Note: the PDK is modified. The flow below ran on IHP SG13G2 with a modified .lib file, in which the cells' delays, pin capacitances and power were randomly rescaled. The results are therefore not those of the original IHP SG13G2. The other PDK files (.lef, .gds, wire RC) are unchanged.

--- src/rtl/aes_cbc_dec_chain_pkg.sv ---
// Shared block type and width for the CBC decrypt chaining stage.
package aes_cbc_dec_chain_pkg;
  localparam int AES_BLOCK_W = 128;
  typedef logic [AES_BLOCK_W-1:0] aes_block_t;
endpackage

--- src/rtl/aes_cbc_dec_chain_if.sv ---
// Ciphertext in, inv_aes request/response and plaintext out of the chaining stage.
interface aes_cbc_dec_chain_if;
  import aes_cbc_dec_chain_pkg::*;

  logic       iv_load_in;
  aes_block_t iv_in;
  logic       ecb_mode_in;
  logic       ct_valid_in;
  logic       ct_ready_out;
  aes_block_t ct_in;
  aes_block_t key_in;
  logic       dec_valid_out;
  aes_block_t dec_data_out;
  aes_block_t dec_key_out;
  logic       dec_valid_in;
  aes_block_t dec_data_in;
  logic       pt_valid_out;
  aes_block_t pt_out;
  logic       err_underflow_out;

  modport slave (
    input  iv_load_in, iv_in, ecb_mode_in, ct_valid_in, ct_in, key_in,
           dec_valid_in, dec_data_in,
    output ct_ready_out, dec_valid_out, dec_data_out, dec_key_out,
           pt_valid_out, pt_out, err_underflow_out
  );

  modport master (
    output iv_load_in, iv_in, ecb_mode_in, ct_valid_in, ct_in, key_in,
           dec_valid_in, dec_data_in,
    input  ct_ready_out, dec_valid_out, dec_data_out, dec_key_out,
           pt_valid_out, pt_out, err_underflow_out
  );
endinterface

--- src/rtl/aes_cbc_dec_chain_fifo.sv ---
// Synchronous FIFO holding one chaining value per block in flight through inv_aes.
module aes_cbc_dec_chain_fifo #(
  parameter  int WIDTH = 128,
  parameter  int DEPTH = 16,
  localparam int CNT_W = $clog2(DEPTH + 1),
  localparam int PTR_W = (DEPTH > 1) ? $clog2(DEPTH) : 1
) (
  input  logic             clk,
  input  logic             reset,
  input  logic             push,
  input  logic [WIDTH-1:0] push_data,
  input  logic             pop,
  output logic [WIDTH-1:0] head_data,
  output logic [CNT_W-1:0] count,
  output logic             empty
);
  logic [WIDTH-1:0] mem_q [DEPTH];
  logic [WIDTH-1:0] mem_d [DEPTH];
  logic [PTR_W-1:0] wr_ptr_q, wr_ptr_d, rd_ptr_q, rd_ptr_d;
  logic [CNT_W-1:0] count_q, count_d;
  logic             full_w, push_en, pop_en;

  function automatic logic [PTR_W-1:0] ptr_inc(input logic [PTR_W-1:0] p);
    return (p == PTR_W'(DEPTH - 1)) ? '0 : p + PTR_W'(1);
  endfunction

  assign full_w    = (count_q == CNT_W'(DEPTH));
  assign empty     = (count_q == '0);
  assign push_en   = push & ~full_w;
  assign pop_en    = pop & ~empty;
  assign head_data = mem_q[rd_ptr_q];
  assign count     = count_q;

  always_comb begin
    mem_d    = mem_q;
    wr_ptr_d = wr_ptr_q;
    rd_ptr_d = rd_ptr_q;
    count_d  = count_q;
    if (push_en) begin
      mem_d[wr_ptr_q] = push_data;
      wr_ptr_d        = ptr_inc(wr_ptr_q);
    end
    if (pop_en) rd_ptr_d = ptr_inc(rd_ptr_q);
    case ({push_en, pop_en})
      2'b10:   count_d = count_q + CNT_W'(1);
      2'b01:   count_d = count_q - CNT_W'(1);
      default: count_d = count_q;
    endcase
  end

  // Storage needs no reset: emptiness is tracked by the count alone.
  always_ff @(posedge clk) begin
    mem_q <= mem_d;
  end

  always_ff @(posedge clk) begin
    if (reset) begin
      wr_ptr_q <= '0;
      rd_ptr_q <= '0;
      count_q  <= '0;
    end else begin
      wr_ptr_q <= wr_ptr_d;
      rd_ptr_q <= rd_ptr_d;
      count_q  <= count_d;
    end
  end
endmodule

--- src/rtl/aes_cbc_dec_chain.sv ---
// CBC decrypt chaining around a fixed-latency inv_aes: forwards ciphertext,
// remembers the previous block per request and XORs it onto each result.
module aes_cbc_dec_chain
  import aes_cbc_dec_chain_pkg::*;
#(
  parameter  int INFLIGHT_DEPTH = 16,
  localparam int CNT_W = $clog2(INFLIGHT_DEPTH + 1)
) (
  input logic                clk,
  input logic                reset,
  aes_cbc_dec_chain_if.slave bus
);
  aes_block_t chain_q, chain_d;
  logic       dec_valid_q, dec_valid_d;
  aes_block_t dec_data_q, dec_data_d;
  aes_block_t dec_key_q, dec_key_d;
  logic       pt_valid_q, pt_valid_d;
  aes_block_t pt_q, pt_d;
  logic       err_q, err_d;

  logic       fire;
  aes_block_t push_val, head_val, fifo_head;
  logic [CNT_W-1:0] fifo_count;
  logic       fifo_empty;

  aes_cbc_dec_chain_fifo #(
    .WIDTH (AES_BLOCK_W),
    .DEPTH (INFLIGHT_DEPTH)
  ) u_fifo (
    .clk       (clk),
    .reset     (reset),
    .push      (fire),
    .push_data (push_val),
    .pop       (bus.dec_valid_in),
    .head_data (fifo_head),
    .count     (fifo_count),
    .empty     (fifo_empty)
  );

  assign bus.ct_ready_out = (fifo_count < CNT_W'(INFLIGHT_DEPTH));
  assign fire             = bus.ct_valid_in & bus.ct_ready_out;

  // A same-cycle IV load is the chaining value for the block being accepted.
  always_comb begin
    push_val = '0;
    if (!bus.ecb_mode_in) push_val = bus.iv_load_in ? bus.iv_in : chain_q;
    head_val = fifo_empty ? '0 : fifo_head;
  end

  always_comb begin
    chain_d     = chain_q;
    dec_valid_d = fire;
    dec_data_d  = dec_data_q;
    dec_key_d   = dec_key_q;
    pt_valid_d  = bus.dec_valid_in;
    pt_d        = pt_q;
    err_d       = err_q;
    if (fire) begin
      chain_d    = bus.ct_in;
      dec_data_d = bus.ct_in;
      dec_key_d  = bus.key_in;
    end else if (bus.iv_load_in) begin
      chain_d    = bus.iv_in;
    end
    if (bus.dec_valid_in) begin
      pt_d  = bus.dec_data_in ^ head_val;
      err_d = err_q | fifo_empty;
    end
  end

  always_ff @(posedge clk) begin
    if (reset) begin
      chain_q     <= '0;
      dec_valid_q <= 1'b0;
      dec_data_q  <= '0;
      dec_key_q   <= '0;
      pt_valid_q  <= 1'b0;
      pt_q        <= '0;
      err_q       <= 1'b0;
    end else begin
      chain_q     <= chain_d;
      dec_valid_q <= dec_valid_d;
      dec_data_q  <= dec_data_d;
      dec_key_q   <= dec_key_d;
      pt_valid_q  <= pt_valid_d;
      pt_q        <= pt_d;
      err_q       <= err_d;
    end
  end

  assign bus.dec_valid_out     = dec_valid_q;
  assign bus.dec_data_out      = dec_data_q;
  assign bus.dec_key_out       = dec_key_q;
  assign bus.pt_valid_out      = pt_valid_q;
  assign bus.pt_out            = pt_q;
  assign bus.err_underflow_out = err_q;
endmodule

--- src/flat_wrapper.sv ---
// flat-port wrapper written by rule: the top's interface ports become plain ports
module aes_cbc_dec_chain_flat import aes_cbc_dec_chain_pkg::*;
#(
  parameter  int INFLIGHT_DEPTH = 16,
  localparam int CNT_W = $clog2(INFLIGHT_DEPTH + 1)
)
  (clk, reset, bus_iv_load_in, bus_iv_in, bus_ecb_mode_in, bus_ct_valid_in, bus_ct_in, bus_key_in, bus_dec_valid_in, bus_dec_data_in, bus_ct_ready_out, bus_dec_valid_out, bus_dec_data_out, bus_dec_key_out, bus_pt_valid_out, bus_pt_out, bus_err_underflow_out);
  aes_cbc_dec_chain_if bus_i ();
  input logic clk;
  input logic reset;
  input wire logic [$bits(bus_i.iv_load_in)-1:0] bus_iv_load_in;
  input wire logic [$bits(bus_i.iv_in)-1:0] bus_iv_in;
  input wire logic [$bits(bus_i.ecb_mode_in)-1:0] bus_ecb_mode_in;
  input wire logic [$bits(bus_i.ct_valid_in)-1:0] bus_ct_valid_in;
  input wire logic [$bits(bus_i.ct_in)-1:0] bus_ct_in;
  input wire logic [$bits(bus_i.key_in)-1:0] bus_key_in;
  input wire logic [$bits(bus_i.dec_valid_in)-1:0] bus_dec_valid_in;
  input wire logic [$bits(bus_i.dec_data_in)-1:0] bus_dec_data_in;
  output wire logic [$bits(bus_i.ct_ready_out)-1:0] bus_ct_ready_out;
  output wire logic [$bits(bus_i.dec_valid_out)-1:0] bus_dec_valid_out;
  output wire logic [$bits(bus_i.dec_data_out)-1:0] bus_dec_data_out;
  output wire logic [$bits(bus_i.dec_key_out)-1:0] bus_dec_key_out;
  output wire logic [$bits(bus_i.pt_valid_out)-1:0] bus_pt_valid_out;
  output wire logic [$bits(bus_i.pt_out)-1:0] bus_pt_out;
  output wire logic [$bits(bus_i.err_underflow_out)-1:0] bus_err_underflow_out;
  assign bus_i.iv_load_in = bus_iv_load_in;
  assign bus_i.iv_in = bus_iv_in;
  assign bus_i.ecb_mode_in = bus_ecb_mode_in;
  assign bus_i.ct_valid_in = bus_ct_valid_in;
  assign bus_i.ct_in = bus_ct_in;
  assign bus_i.key_in = bus_key_in;
  assign bus_i.dec_valid_in = bus_dec_valid_in;
  assign bus_i.dec_data_in = bus_dec_data_in;
  assign bus_ct_ready_out = bus_i.ct_ready_out;
  assign bus_dec_valid_out = bus_i.dec_valid_out;
  assign bus_dec_data_out = bus_i.dec_data_out;
  assign bus_dec_key_out = bus_i.dec_key_out;
  assign bus_pt_valid_out = bus_i.pt_valid_out;
  assign bus_pt_out = bus_i.pt_out;
  assign bus_err_underflow_out = bus_i.err_underflow_out;
  aes_cbc_dec_chain #(.INFLIGHT_DEPTH(INFLIGHT_DEPTH)) u_core (.clk(clk), .reset(reset), .bus(bus_i));
endmodule
--- config.mk ---
export PLATFORM = ihp-sg13g2
export DESIGN_NAME = aes_cbc_dec_chain_flat
export DESIGN_NICKNAME = d
export VERILOG_FILES = /design/src/rtl/aes_cbc_dec_chain_pkg.sv /design/src/rtl/aes_cbc_dec_chain_if.sv /design/src/rtl/aes_cbc_dec_chain_fifo.sv /design/src/rtl/aes_cbc_dec_chain.sv /design/src/flat_wrapper.sv
export SDC_FILE = /design/constraint.sdc
export NUM_CORES = 2
export LEC_CHECK = 0
export ABC_AREA = 1
export BUFFER_PORTS_ARGS = -buffer_cell sg13g2_buf_2
export CORE_MARGIN = 20
export CORE_UTILIZATION = 60
export CTS_BUF_LIST = sg13g2_buf_8
export DETAILED_ROUTE_END_ITERATION = 8
export GPL_TIMING_DRIVEN = 0
export LIB_FILES = /design/modified/sg13g2_stdcell_typ_1p20V_25C.lib
export PLACE_DENSITY = 0.82
export SETUP_SLACK_MARGIN = 0.05
export SYNTH_ARGS = -nofsm -noshare
export SYNTH_HDL_FRONTEND = slang
export SYNTH_SLANG_ARGS = --single-unit
--- constraint.sdc ---
create_clock -name clk -period 2.15 [get_ports clk]
set_input_delay 0.43 -clock clk [delete_from_list [all_inputs] [get_ports clk]]
set_output_delay 0.43 -clock clk [all_outputs]
set_load 0.05 [all_outputs]
--- ihp-sg13g2_excerpts/config.mk ---
# Excerpt of ihp-sg13g2/config.mk
# A value set with ?= is a default, which the design's own settings replace.
export DONT_USE_CELLS += \
sg13g2_lgcp_1 \
sg13g2_sighold \
sg13g2_slgcp_1 \
sg13g2_dfrbp_2
export MIN_ROUTING_LAYER    ?= Metal2
export MAX_ROUTING_LAYER    ?= Metal5
--- ihp-sg13g2_excerpts/tech.lef ---
# Excerpt of ihp-sg13g2/lef/sg13g2_tech.lef
LAYER Metal1
  TYPE ROUTING ;
  DIRECTION HORIZONTAL ;
  PITCH 0.42 ;
  WIDTH 0.16 ;
END Metal1
LAYER Metal2
  TYPE ROUTING ;
  DIRECTION VERTICAL ;
  PITCH 0.48 ;
  WIDTH 0.20 ;
END Metal2
LAYER Metal3
  TYPE ROUTING ;
  DIRECTION HORIZONTAL ;
  PITCH 0.42 ;
  WIDTH 0.20 ;
END Metal3
LAYER Metal4
  TYPE ROUTING ;
  DIRECTION VERTICAL ;
  PITCH 0.48 ;
  WIDTH 0.20 ;
END Metal4
LAYER Metal5
  TYPE ROUTING ;
  DIRECTION HORIZONTAL ;
  PITCH 0.42 ;
  WIDTH 0.20 ;
END Metal5
# Excerpt of ihp-sg13g2/lef/sg13g2_stdcell.lef
SITE CoreSite
  CLASS CORE ;
  SIZE 0.48 BY 3.78 ;
END CoreSite
--- ihp-sg13g2_excerpts/setRC.tcl ---
# Excerpt of ihp-sg13g2/setRC.tcl
# Resistance in kohm and capacitance in pF, per um of wire. Final timing uses extracted values instead.
set_layer_rc -layer Metal2 -resistance 2.53519E-03 -capacitance 1.69121E-04
set_layer_rc -layer Metal3 -resistance 1.54329E-03 -capacitance 1.82832E-04
set_layer_rc -layer Metal4 -resistance 6.31424E-04 -capacitance 1.66454E-04
set_layer_rc -layer Metal5 -resistance 6.84051E-04 -capacitance 8.57431E-05
set_wire_rc -signal -resistance 2.07259E-03 -capacitance 1.73072E-04
set_wire_rc -clock -resistance 2.48603E-03 -capacitance 1.44812E-04
--- ihp-sg13g2_excerpts/modified/cells.lib ---
/* modified .lib: these are not the original PDK's values */
/* An excerpt, not the whole library; the values are the modified ones that the flow read. It holds,
   for a selection of cell families, the type with the most total area after synthesis. It also
   covers part of the worst setup path after layout. Some of that path's arcs have their delay
   table, with only the index points near the path's slews and loads. Further tables are examples,
   with their first few index points only. Everything else is left out. */
/* /design/modified/sg13g2_stdcell_typ_1p20V_25C.lib (modified) */
library (sg13g2_stdcell_typ_1p20V_25C) {
  delay_model : table_lookup;
  capacitive_load_unit (1,pf);
  leakage_power_unit : "1pW";
  time_unit : "1ns";
  voltage_unit : "1V";
  nom_voltage : 1.2;
  power_lut_template (POWER_7x7ds1) {
    variable_1 : input_transition_time;
    variable_2 : total_output_net_capacitance;
  }
  lu_table_template (TIMING_DELAY_7x7ds1) {
    variable_1 : input_net_transition;
    variable_2 : total_output_net_capacitance;
  }
  power_lut_template (passive_POWER_7x1ds1) {
    variable_1 : input_transition_time;
  }
  cell (sg13g2_a21oi_1) {
    area : 9.072;
    cell_leakage_power : 117.911;
    pin (Y) {
      direction : "output";
      function : "!((A1*A2)+B1)";
      timing () {
        related_pin : "A1";
        timing_sense : negative_unate;
        timing_type : combinational;
        cell_rise (TIMING_DELAY_7x7ds1) {
          index_1 ("0.0186, 0.0966, 0.174");
          index_2 ("0.001, 0.0234");
          values ( \
            "0.0497248, 0.189425", \
            "0.0770067, 0.223832", \
            "0.0919408, 0.252759" \
          );
        }
      }
    }
    pin (A1) {
      direction : "input";
      capacitance : 0.00313448;
    }
    pin (A2) {
      direction : "input";
      capacitance : 0.00317147;
    }
    pin (B1) {
      direction : "input";
      capacitance : 0.00299342;
    }
  }
  cell (sg13g2_buf_2) {
    area : 9.072;
    pin (X) {
      direction : "output";
      function : "A";
      timing () {
        related_pin : "A";
        timing_sense : positive_unate;
        timing_type : combinational;
        cell_rise (TIMING_DELAY_7x7ds1) {
          index_1 ("0.174, 0.3294");
          index_2 ("0.001, 0.0468");
          values ( \
            "0.127152, 0.205663", \
            "0.165015, 0.248094" \
          );
        }
      }
    }
    pin (A) {
      direction : "input";
      capacitance : 0.00330027;
    }
  }
  cell (sg13g2_buf_8) {
    area : 23.5872;
    cell_leakage_power : 526.444;
    pin (X) {
      direction : "output";
      function : "A";
    }
    pin (A) {
      direction : "input";
      capacitance : 0.0107929;
    }
  }
  cell (sg13g2_dfrbpq_1) {
    area : 48.9888;
    cell_leakage_power : 525.831;
    pin (Q) {
      direction : "output";
      function : "IQ";
      timing () {
        related_pin : "CLK";
        timing_sense : non_unate;
        timing_type : rising_edge;
        cell_fall (TIMING_DELAY_7x7ds1) {
          index_1 ("0.0186, 0.0966");
          index_2 ("0.001, 0.0234");
          values ( \
            "0.212913, 0.288583", \
            "0.264814, 0.340657" \
          );
        }
      }
    }
    pin (CLK) {
      direction : "input";
      capacitance : 0.00282507;
      internal_power () {
        rise_power (passive_POWER_7x1ds1) {
          index_1 ("0.0186, 0.0966");
          values ( \
            "0.00883744, 0.0085284" \
          );
        }
      }
    }
    pin (D) {
      direction : "input";
      capacitance : 0.00144801;
    }
    pin (RESET_B) {
      direction : "input";
      capacitance : 0.00518839;
    }
    ff (IQ,IQN) {
      clear : "RESET_B'";
      clocked_on : "CLK";
      next_state : "D";
    }
  }
  cell (sg13g2_inv_1) {
    area : 5.4432;
    cell_leakage_power : 80.6441;
    pin (Y) {
      direction : "output";
      function : "!(A)";
      timing () {
        related_pin : "A";
        timing_sense : negative_unate;
        timing_type : combinational;
        cell_rise (TIMING_DELAY_7x7ds1) {
          index_1 ("0.0186, 0.0966");
          index_2 ("0.001, 0.0234");
          values ( \
            "0.0195365, 0.0806521", \
            "0.0378417, 0.12101" \
          );
        }
      }
    }
    pin (A) {
      direction : "input";
      capacitance : 0.00286745;
    }
  }
  cell (sg13g2_mux2_1) {
    area : 18.144;
    cell_leakage_power : 219.242;
    pin (X) {
      direction : "output";
      function : "(!S*A0)+(S*A1)";
      timing () {
        related_pin : "A0";
        timing_sense : positive_unate;
        timing_type : combinational;
        cell_rise (TIMING_DELAY_7x7ds1) {
          index_1 ("0.0186, 0.0966");
          index_2 ("0.001, 0.0234");
          values ( \
            "0.106535, 0.201764", \
            "0.154424, 0.250102" \
          );
        }
      }
      internal_power () {
        related_pin : "S";
        rise_power (POWER_7x7ds1) {
          index_1 ("0.0186, 0.0966");
          index_2 ("0.001, 0.0234");
          values ( \
            "0.00789679, 0.00822791", \
            "0.00781732, 0.00813166" \
          );
        }
      }
    }
    pin (A0) {
      direction : "input";
      capacitance : 0.00325324;
    }
    pin (A1) {
      direction : "input";
      capacitance : 0.00337499;
    }
    pin (S) {
      direction : "input";
      capacitance : 0.00590886;
    }
  }
  cell (sg13g2_nand2_1) {
    area : 7.2576;
    cell_leakage_power : 125.931;
    pin (Y) {
      direction : "output";
      function : "!(A*B)";
      timing () {
        related_pin : "A";
        timing_sense : negative_unate;
        timing_type : combinational;
        cell_rise (TIMING_DELAY_7x7ds1) {
          index_1 ("0.0186, 0.0966, 0.174");
          index_2 ("0.001, 0.0234");
          values ( \
            "0.0188559, 0.072094", \
            "0.0362756, 0.107496", \
            "0.0449688, 0.135546" \
          );
        }
      }
      internal_power () {
        related_pin : "B";
        rise_power (POWER_7x7ds1) {
          index_1 ("0.0186, 0.0966, 0.174");
          index_2 ("0.001, 0.0234");
          values ( \
            "0.00128516, 0.00138236", \
            "0.00118465, 0.00129268", \
            "0.0012613, 0.00125205" \
          );
        }
      }
    }
    pin (A) {
      direction : "input";
      capacitance : 0.00406916;
    }
    pin (B) {
      direction : "input";
      capacitance : 0.00419915;
    }
  }
  cell (sg13g2_nor2_1) {
    area : 7.2576;
    cell_leakage_power : 75.4604;
    pin (Y) {
      direction : "output";
      function : "!(A+B)";
      timing () {
        related_pin : "A";
        timing_sense : negative_unate;
        timing_type : combinational;
        cell_rise (TIMING_DELAY_7x7ds1) {
          index_1 ("0.0186, 0.0966");
          index_2 ("0.001, 0.0234, 0.039");
          values ( \
            "0.0566297, 0.233438, 0.35464", \
            "0.0885743, 0.275454, 0.397063" \
          );
        }
      }
    }
    pin (A) {
      direction : "input";
      capacitance : 0.00316231;
    }
    pin (B) {
      direction : "input";
      capacitance : 0.00303582;
    }
  }
  cell (sg13g2_o21ai_1) {
    area : 9.072;
    cell_leakage_power : 132.972;
    pin (Y) {
      direction : "output";
      function : "!((A1+A2)*B1)";
      timing () {
        related_pin : "A1";
        timing_sense : negative_unate;
        timing_type : combinational;
        cell_rise (TIMING_DELAY_7x7ds1) {
          index_1 ("0.0186, 0.0966");
          index_2 ("0.001, 0.0234, 0.039");
          values ( \
            "0.0782046, 0.261644, 0.387251", \
            "0.111558, 0.299557, 0.425496" \
          );
        }
      }
    }
    pin (A1) {
      direction : "input";
      capacitance : 0.0034727;
    }
    pin (A2) {
      direction : "input";
      capacitance : 0.00344082;
    }
    pin (B1) {
      direction : "input";
      capacitance : 0.00330592;
    }
  }
  cell (sg13g2_tiehi) {
    area : 7.2576;
    cell_leakage_power : 48.1949;
    pin (L_HI) {
      direction : "output";
      function : "1";
    }
  }
  cell (sg13g2_xnor2_1) {
    area : 14.5152;
    cell_leakage_power : 243.459;
    pin (Y) {
      direction : "output";
      function : "!(A^B)";
      timing () {
        related_pin : "B";
        timing_sense : non_unate;
        timing_type : combinational;
        cell_rise (TIMING_DELAY_7x7ds1) {
          index_1 ("0.0186, 0.0966");
          index_2 ("0.0234, 0.039, 0.0648, 0.108");
          values ( \
            "0.174804, 0.262126, 0.406291, 0.647381", \
            "0.209736, 0.29734, 0.44162, 0.683181" \
          );
        }
      }
    }
    pin (A) {
      direction : "input";
      capacitance : 0.00697102;
    }
    pin (B) {
      direction : "input";
      capacitance : 0.0063095;
    }
  }
}
(results with the modified .lib)
Word-level counts from Yosys, hierarchy flattened
Index checks and enable logic that the tools add are counted.
{ "op_classes": {"n_addsub": 4, "order_cmp": 4, "eq_ne": 5, "muxes": 13, "n_bitwise": 9, "reduce_logical": 3} }
{ "op_table": {"columns": ["op", "count"], "rows": [
  ["bitwise mux 2048 bit", 1],
  ["two-way mux 128 bit", 7],
  ["binary-select mux 128 bit (select 4 bit)", 1],
  ["demux 128 bit (select 4 bit)", 1],
  ["XOR 128 bit", 1],
  ["greater-or-equal comparator 5 bit (second input constant)", 2],
  ["NOT 4 -> 5 bit", 2],
  ["one-hot mux 5 bit (2 select lines)", 1],
  ["adder 4 x 1 -> 4 bit (second input constant)", 2],
  ["== test 4 bit (second input constant)", 2],
  ["two-way mux 4 bit", 2],
  ["adder 5 x 1 -> 5 bit (second input constant)", 1],
  ["== test 5 bit (second input constant)", 1],
  ["zero test 5 bit", 1],
  ["< comparator 5 x 1 -> 1 bit (second input constant)", 1],
  ["< comparator 5 bit (second input constant)", 1],
  ["subtractor 5 x 1 -> 5 bit (second input constant)", 1],
  ["bitwise AND 1 bit", 3],
  ["== test 2 x 1 -> 1 bit (second input constant)", 1],
  ["== test 2 bit (second input constant)", 1],
  ["NOT 1 bit", 2],
  ["nonzero test 2 bit", 1],
  ["logical AND 1 bit", 1],
  ["bitwise OR 1 bit", 1]
]} }
{ "totals": {"regBits": 2576, "inputBits": 518, "output_inout_bits": 388, "elab_cells": 64} }

Depth between registers and ports, before layout
{ "logic_depth": {"ltp_word": 6, "ltp_mapped": 17} }

Cells and area by module
Synthesis repeated with hierarchy kept, for this count alone.
{ "hier_totals": {"cells_unflattened": 14470, "area_unflattened_um2": 243860.2} }
{ "by_module_without_submodules": {"columns": ["mod", "n_inst", "cells_per_inst", "area_each_um2", "seq_area_each_um2"], "rows": [
  ["aes_cbc_dec_chain_fifo", 1, 10896, 191523.8, 100965.9],
  ["aes_cbc_dec_chain", 1, 3574, 52336.4, 25229.2]
]} }

Least setup slack after synthesis
Ideal clock, no wire load.
{ "synth_timing": {"kind": "input port to flip-flop", "start": "input port bus_ct_valid_in", "end": "register u_core.u_fifo.mem_q[17] in the netlist's numbering", "arrival_time_ps": 1447, "required_time_ps": 1976, "path_slack_ps": 529, "cell_stages": 10, "cell_sequence": "nand2_2 > inv_2 > buf_8 > nand3_1 > buf_2 > nor2_1 > buf_2 > buf_8 > buf_16 > mux2_1"} }
{ "synth_via": {"elab_chain_len": 2} }
{ "synth_rtl": {"columns": ["element", "line", "rtl"], "rows": [
  ["start: declaration", "flat_wrapper.sv:14", "input wire logic [$bits(bus_i.ct_valid_in)-1:0] bus_ct_valid_in;"],
  ["bitwise AND 1 bit", "aes_cbc_dec_chain.sv:41", "assign fire = bus.ct_valid_in & bus.ct_ready_out;"],
  ["bitwise AND 1 bit", "aes_cbc_dec_chain_fifo.sv:29", "assign push_en = push & ~full_w;"],
  ["end signal: assignment", "aes_cbc_dec_chain_fifo.sv:53", "mem_q <= mem_d;"],
  ["end: declaration", "aes_cbc_dec_chain_fifo.sv:17", "logic [WIDTH-1:0] mem_q [DEPTH];"]
]} }
Every way passes these cells.
A chain may end at the register's enable or synchronous reset.

Worst setup path after layout
{ "layout_timing": {"start": "register u_core.u_fifo.rd_ptr_q[3]", "end": "register u_core.pt_q[101], in the netlist u_core.bus.pt_out[101]"} }
{ "layout_via": {"elab_chain_len": 6} }
{ "layout_rtl": {"columns": ["element", "line", "rtl"], "rows": [
  ["start: declaration", "aes_cbc_dec_chain_fifo.sv:19", "logic [PTR_W-1:0] wr_ptr_q, wr_ptr_d, rd_ptr_q, rd_ptr_d;"],
  ["start signal: assignment", "aes_cbc_dec_chain_fifo.sv:63", "rd_ptr_q <= rd_ptr_d;"],
  ["NOT 4 -> 5 bit (implied by the code)", "aes_cbc_dec_chain_fifo.sv:31", "assign head_data = mem_q[rd_ptr_q];"],
  ["binary-select mux 128 bit (select 4 bit)", "aes_cbc_dec_chain_fifo.sv:31", null],
  ["two-way mux 128 bit (implied by the code) (2 in a row)", "aes_cbc_dec_chain_fifo.sv:31", null],
  ["two-way mux 128 bit", "aes_cbc_dec_chain.sv:47", "head_val = fifo_empty ? '0 : fifo_head;"],
  ["XOR 128 bit", "aes_cbc_dec_chain.sv:66", "pt_d = bus.dec_data_in ^ head_val;"],
  ["end signal: assignment", "aes_cbc_dec_chain.sv:86", "pt_q <= pt_d;"],
  ["end: declaration", "aes_cbc_dec_chain.sv:18", "aes_block_t pt_q, pt_d;"]
]} }
Every way passes these cells. The select of a mux whose other input is x is not followed.

Use of the excerpt's cells after synthesis
{ "synth_cell_usage": {"columns": ["cell", "count", "area_um2"], "rows": [
  ["dfrbpq_1", 2576, 126195.1],
  ["nand2_1", 3432, 24908.1],
  ["mux2_1", 1024, 18579.5],
  ["o21ai_1", 1488, 13499.1],
  ["inv_1", 1557, 8475.1],
  ["buf_8", 296, 6981.8],
  ["buf_2", 419, 3801.2],
  ["a21oi_1", 248, 2249.9],
  ["xnor2_1", 112, 1625.7],
  ["nor2_1", 138, 1001.5],
  ["tiehi", 1, 7.3],
  ["other types (16)", 2645, 27724.0],
  ["all cells", 13936, 235048.3]
]} }

Cell delays on the worst setup path of the routed design
Loads are pin plus wire capacitance. Wire resistance can move a delay away from a plain table lookup.
{ "layout_launch": {"kind": "flip-flop to flip-flop", "launch_clk_at_ns": 0.6496} }
{ "layout_arcs": {"columns": ["cell", "pins", "edge_in_out", "wire_delay_in_ns", "input_transition_ns", "load_pF", "cell_delay_ns", "out_arrival_ns"], "rows": [
  ["dfrbpq_1", "CLK to Q", "rise to fall", 0.0000, 0.0406, 0.0172, 0.2821, 0.9318],
  ["inv_1", "A to Y", "fall to rise", 0.0003, 0.0837, 0.0112, 0.0711, 1.0032],
  ["buf_4", "A to X", "rise to rise", 0.0002, 0.0600, 0.1204, 0.2008, 1.2041],
  ["buf_4", "A to X", "rise to rise", 0.0015, 0.1420, 0.0784, 0.2084, 1.4139],
  ["buf_4", "A to X", "rise to rise", 0.0004, 0.1033, 0.1536, 0.2466, 1.6610],
  ["buf_2", "A to X", "rise to rise", 0.0019, 0.1777, 0.0451, 0.2028, 1.8656],
  ["buf_4", "A to X", "rise to rise", 0.0019, 0.1110, 0.0998, 0.2144, 2.0819],
  ["nand3_1", "B to Y", "rise to fall", 0.0009, 0.1198, 0.0123, 0.1322, 2.2150],
  ["nand2_1", "A to Y", "fall to rise", 0.0002, 0.1068, 0.0086, 0.0625, 2.2777],
  ["nand2_1", "A to Y", "rise to fall", 0.0001, 0.0498, 0.0097, 0.0652, 2.3430],
  ["xnor2_1", "B to Y", "fall to rise", 0.0001, 0.0573, 0.0538, 0.3610, 2.7041],
  ["nand2_1", "A to Y", "rise to fall", 0.0033, 0.4478, 0.0053, 0.1085, 2.8159],
  ["nand2_1", "A to Y", "fall to rise", 0.0000, 0.0853, 0.0035, 0.0415, 2.8574],
  ["inv_1", "A to Y", "rise to fall", 0.0000, 0.0313, 0.0022, 0.0247, 2.8822]
]} }
{ "layout_path_end": {"arrival_time_ns": 2.8822, "required_time_ns": 2.6466, "path_slack_ns": -0.2356} }

(results with the modified .lib)
==> impl_metrics.yaml <==
cts:
  cts.sink_count: 2576
  cts_buffers: 404
  cts_tree: "done"
  htreeDepth: 6
  cts-root-buf: "buf_8"
  clockBufferDepth: 4
  path_clk_slew_ns: 0.04
  clk_latency_ns: 0.67
power:
  total_leakage_power_nw: 7510
  power_frac_seq_pct: 54.8
  switchingPower_w: 0.0343
  finalPower_w: 0.106
  swShare_pct: 32.5
  power.internal_w: 0.0712
  powerDensity_nw_per_um2: 360
  pwr-share-clk_pct: 21.9
  peakVddDrop_mv: 22.6
  p_comb_share_pct: 23.3
floorplanning:
  dieHeight_um: 666
  start_util_pct: 60.6
  die_x_um: 666
  dieArea_um2: 443000
  design.portCount: 906
  core_area_um2: 388000
  row_count: 164
  tapCellCount: 0
global_route:
  grt_pass1_wl_um: 1150000
  antenna_found_initial: 16
  grt-ovfl-total: 0
  grt_max_degree: 17
  grt_pass1_vias: 113658
  grt_usage_pct: 24.2
worst_hold_path:
  hp-class: "input port to register"
synth:
  synth_area_leader_cell: "dfrbpq_1"
  syn_area_um2: 235000
  syn_inst: 13936
  ys_ff_latch: 2576
  yosysSeqAreaShare_pct: 53.7
  synth_area_per_cell_um2: 16.9
  yosys-top-cells-area: "dfrbpq_1, nand2_1, mux2_1"
  yosysWarnings: 1
  yosysUniqueCellTypes: 27
  synthDominantCellAreaShare_pct: 53.7
sta:
  setup_slack_ns: -0.236
  drv_slew: 0
  finalCritPeriodShare_pct: 111
  finalHoldViolCount: 0
  drv_fanout: 10
  worstMarginPinSlew_ns: 0.766
  rsz0062_at_grt: "yes"
  fin_crit_ns: 2.39
  finalSetupViolCount: 57
  tns_ns: -2.28
  worst_clock_skew_ns: 0.0371
  relSlewSlack_pct: 69.5
  fmax_ghz: 0.419
setup_path:
  r2r_slack_ns: -0.24
  critPathKind: "register to register"
  cp.required_ns: 2.65
  cp_max_fo: 8
  worst_setup_path_start_kind: "register"
  crit_arrival_ns: 2.88
  end_kind: "register"
status:
  status: "finished with violations"
  violations: "max-fanout violations, negative setup slack"
placement:
  place.gp.congestion: 0.609
  io_buffers: 902
  hpwl_um: 684000
drt:
  firstDrtPassIters: 6
  drc: 0
  ant_nets: 0
  num_vias: 127204
  vias_per_cell: 6.60
  drt-total-wl_um: 888000
  first_iter_violations: 15997
  wl_per_cell_um: 46.1
job:
  drv_cap: 0
cells_and_area:
  utilization_pct: 75.5
  drive_above_1_share_pct: 16.6
  nNetsFinal: 19739
  fillers: 15475
  final_cell_mix: "nand2_1, tiehi, dfrbpq_1, inv_1, buf_2"
  layout_commonest_cell: "nand2_1"
  area_growth_pct: 24.6
## final timing paths
| kind | cells after the start | from | end |
|---|---|---|---|
| min reg2reg | 2 | u_core.u_fifo.mem_q[466] | u_core.u_fifo.mem_q[466] |
| min | 6 | bus_dec_data_in[30] | u_core.bus.pt_out[30] |
| max | 13 | u_core.u_fifo.rd_ptr_q[3] | u_core.bus.pt_out[101] |
| max reg2reg | 13 | u_core.u_fifo.rd_ptr_q[3] | u_core.bus.pt_out[101] |
## state kept, by name, summed over array words and instances, names as in the netlist
name / flops
u_core.bus.pt_out: 128
u_core.bus.dec_key_out: 128
u_core.bus.dec_data_out: 128
u_core.bus.err_underflow_out: 1
u_core.u_fifo.rd_ptr_q: 4
u_core.u_fifo.mem_q: 2048
u_core.u_fifo.count: 5
u_core.bus.pt_valid_out: 1
u_core.bus.dec_valid_out: 1
u_core.chain_q: 128
u_core.u_fifo.wr_ptr_q: 4
## final cells by class
type                       instances  area (um2)  area share, %
buffer                          1237       18800           6.41
clock buffer                     415        9790           3.34
sequential                      2576      126000           43.1
inverter                        1566        8570           2.93
tie                             2576       18700           6.38
antenna                           48         261         0.0892
timing repair buffer            2305       27300           9.32
multi-input combinational       8555       83300           28.4
clock inverter                     1        7.26        0.00248
## critical path: stages, from the launching register on
cell and delay, ns:
dfrbpq_1 0.28, inv_1 0.07, buf_4 0.20, buf_4 0.21, buf_4 0.25, buf_2 0.20
buf_4 0.21, nand3_1 0.13, nand2_1 0.06, nand2_1 0.07, xnor2_1 0.36, nand2_1 0.11
nand2_1 0.04, inv_1 0.02
## routing by layer
| metal | up-vias | wire length [um] | global-route usage, % |
|---|---|---|---|
| Metal1 | 54766 | - | - |
| Metal2 | 58676 | 326000 | 50.0 |
| Metal3 | 12020 | 385000 | 40.2 |
| Metal4 | 1742 | 148000 | 6.54 |
| Metal5 | - | 29200 | 1.33 |
## power by group through the flow
stage / sequential [W] / combinational, W / clock, W
2_1_floorplan: 0.0591 / 0.0110 / 0
3_3_place_gp: 0.0580 / 0.0198 / 0
3_5_place_dp: 0.0582 / 0.0216 / 0
4_1_cts: 0.0577 / 0.0226 / 0.0221
5_1_grt: 0.0580 / 0.0254 / 0.0239
6_report: 0.0578 / 0.0246 / 0.0232
## kinds of logic (layout without fill, tap and decap cells)
logic type / after synthesis / count (layout) / share of synthesized area, %
xor gates and xnor gates: 128 / 128 / 0.790
and+or+nand+nor: 5503 / 5503 / 19.0
buffers and inverters: 2804 / 5524 / 11.0
AOI/OAI and AO/OA: 1900 / 1900 / 7.59
DFF: 2576 / 2576 / 53.7
muxes: 1024 / 1024 / 7.90
other: 1 / 2624 / 0.00309
## synthesized netlist by cell type, drive strengths merged
cell type	count
nand2b	611
nand3	796
nor3	1
o21ai	1488
a21oi	250
nor2	140
xnor2	112
xor2	16
a21o	162
buf	1238
nand3b	120
nand4	397
inv	1566
nor2b	2
dfrbpq	2576
mux2	1024
tiehi	1
nand2	3436
## stage by stage
stage / instances / setup WS [ns] / hold slack, ns / cell area, um2
floorplan: 16511 / 0.529 / 0.363 / 254000
global placement: 17413 / -0.608 / 0.375 / 262000
detailed placement: 18390 / -1.68 / 0.381 / 269000
CTS: 19190 / 0.0383 / 0.000721 / 289000
global route: 19237 / -0.108 / 0.00196 / 293000
finish: 19279 / -0.236 / 0.124 / 293000
## repair_timing
action | in CTS | in global routing
resized for setup | 982 | 502
hold endpoints to repair | 491 | 7
hold buffers | 365 | 7
setup buffers | 19 | 33
setup endpoints to repair | 2331 | 1404
pin swaps | 32 | 32
No activity file was read; power rests on OpenSTA's default activity.
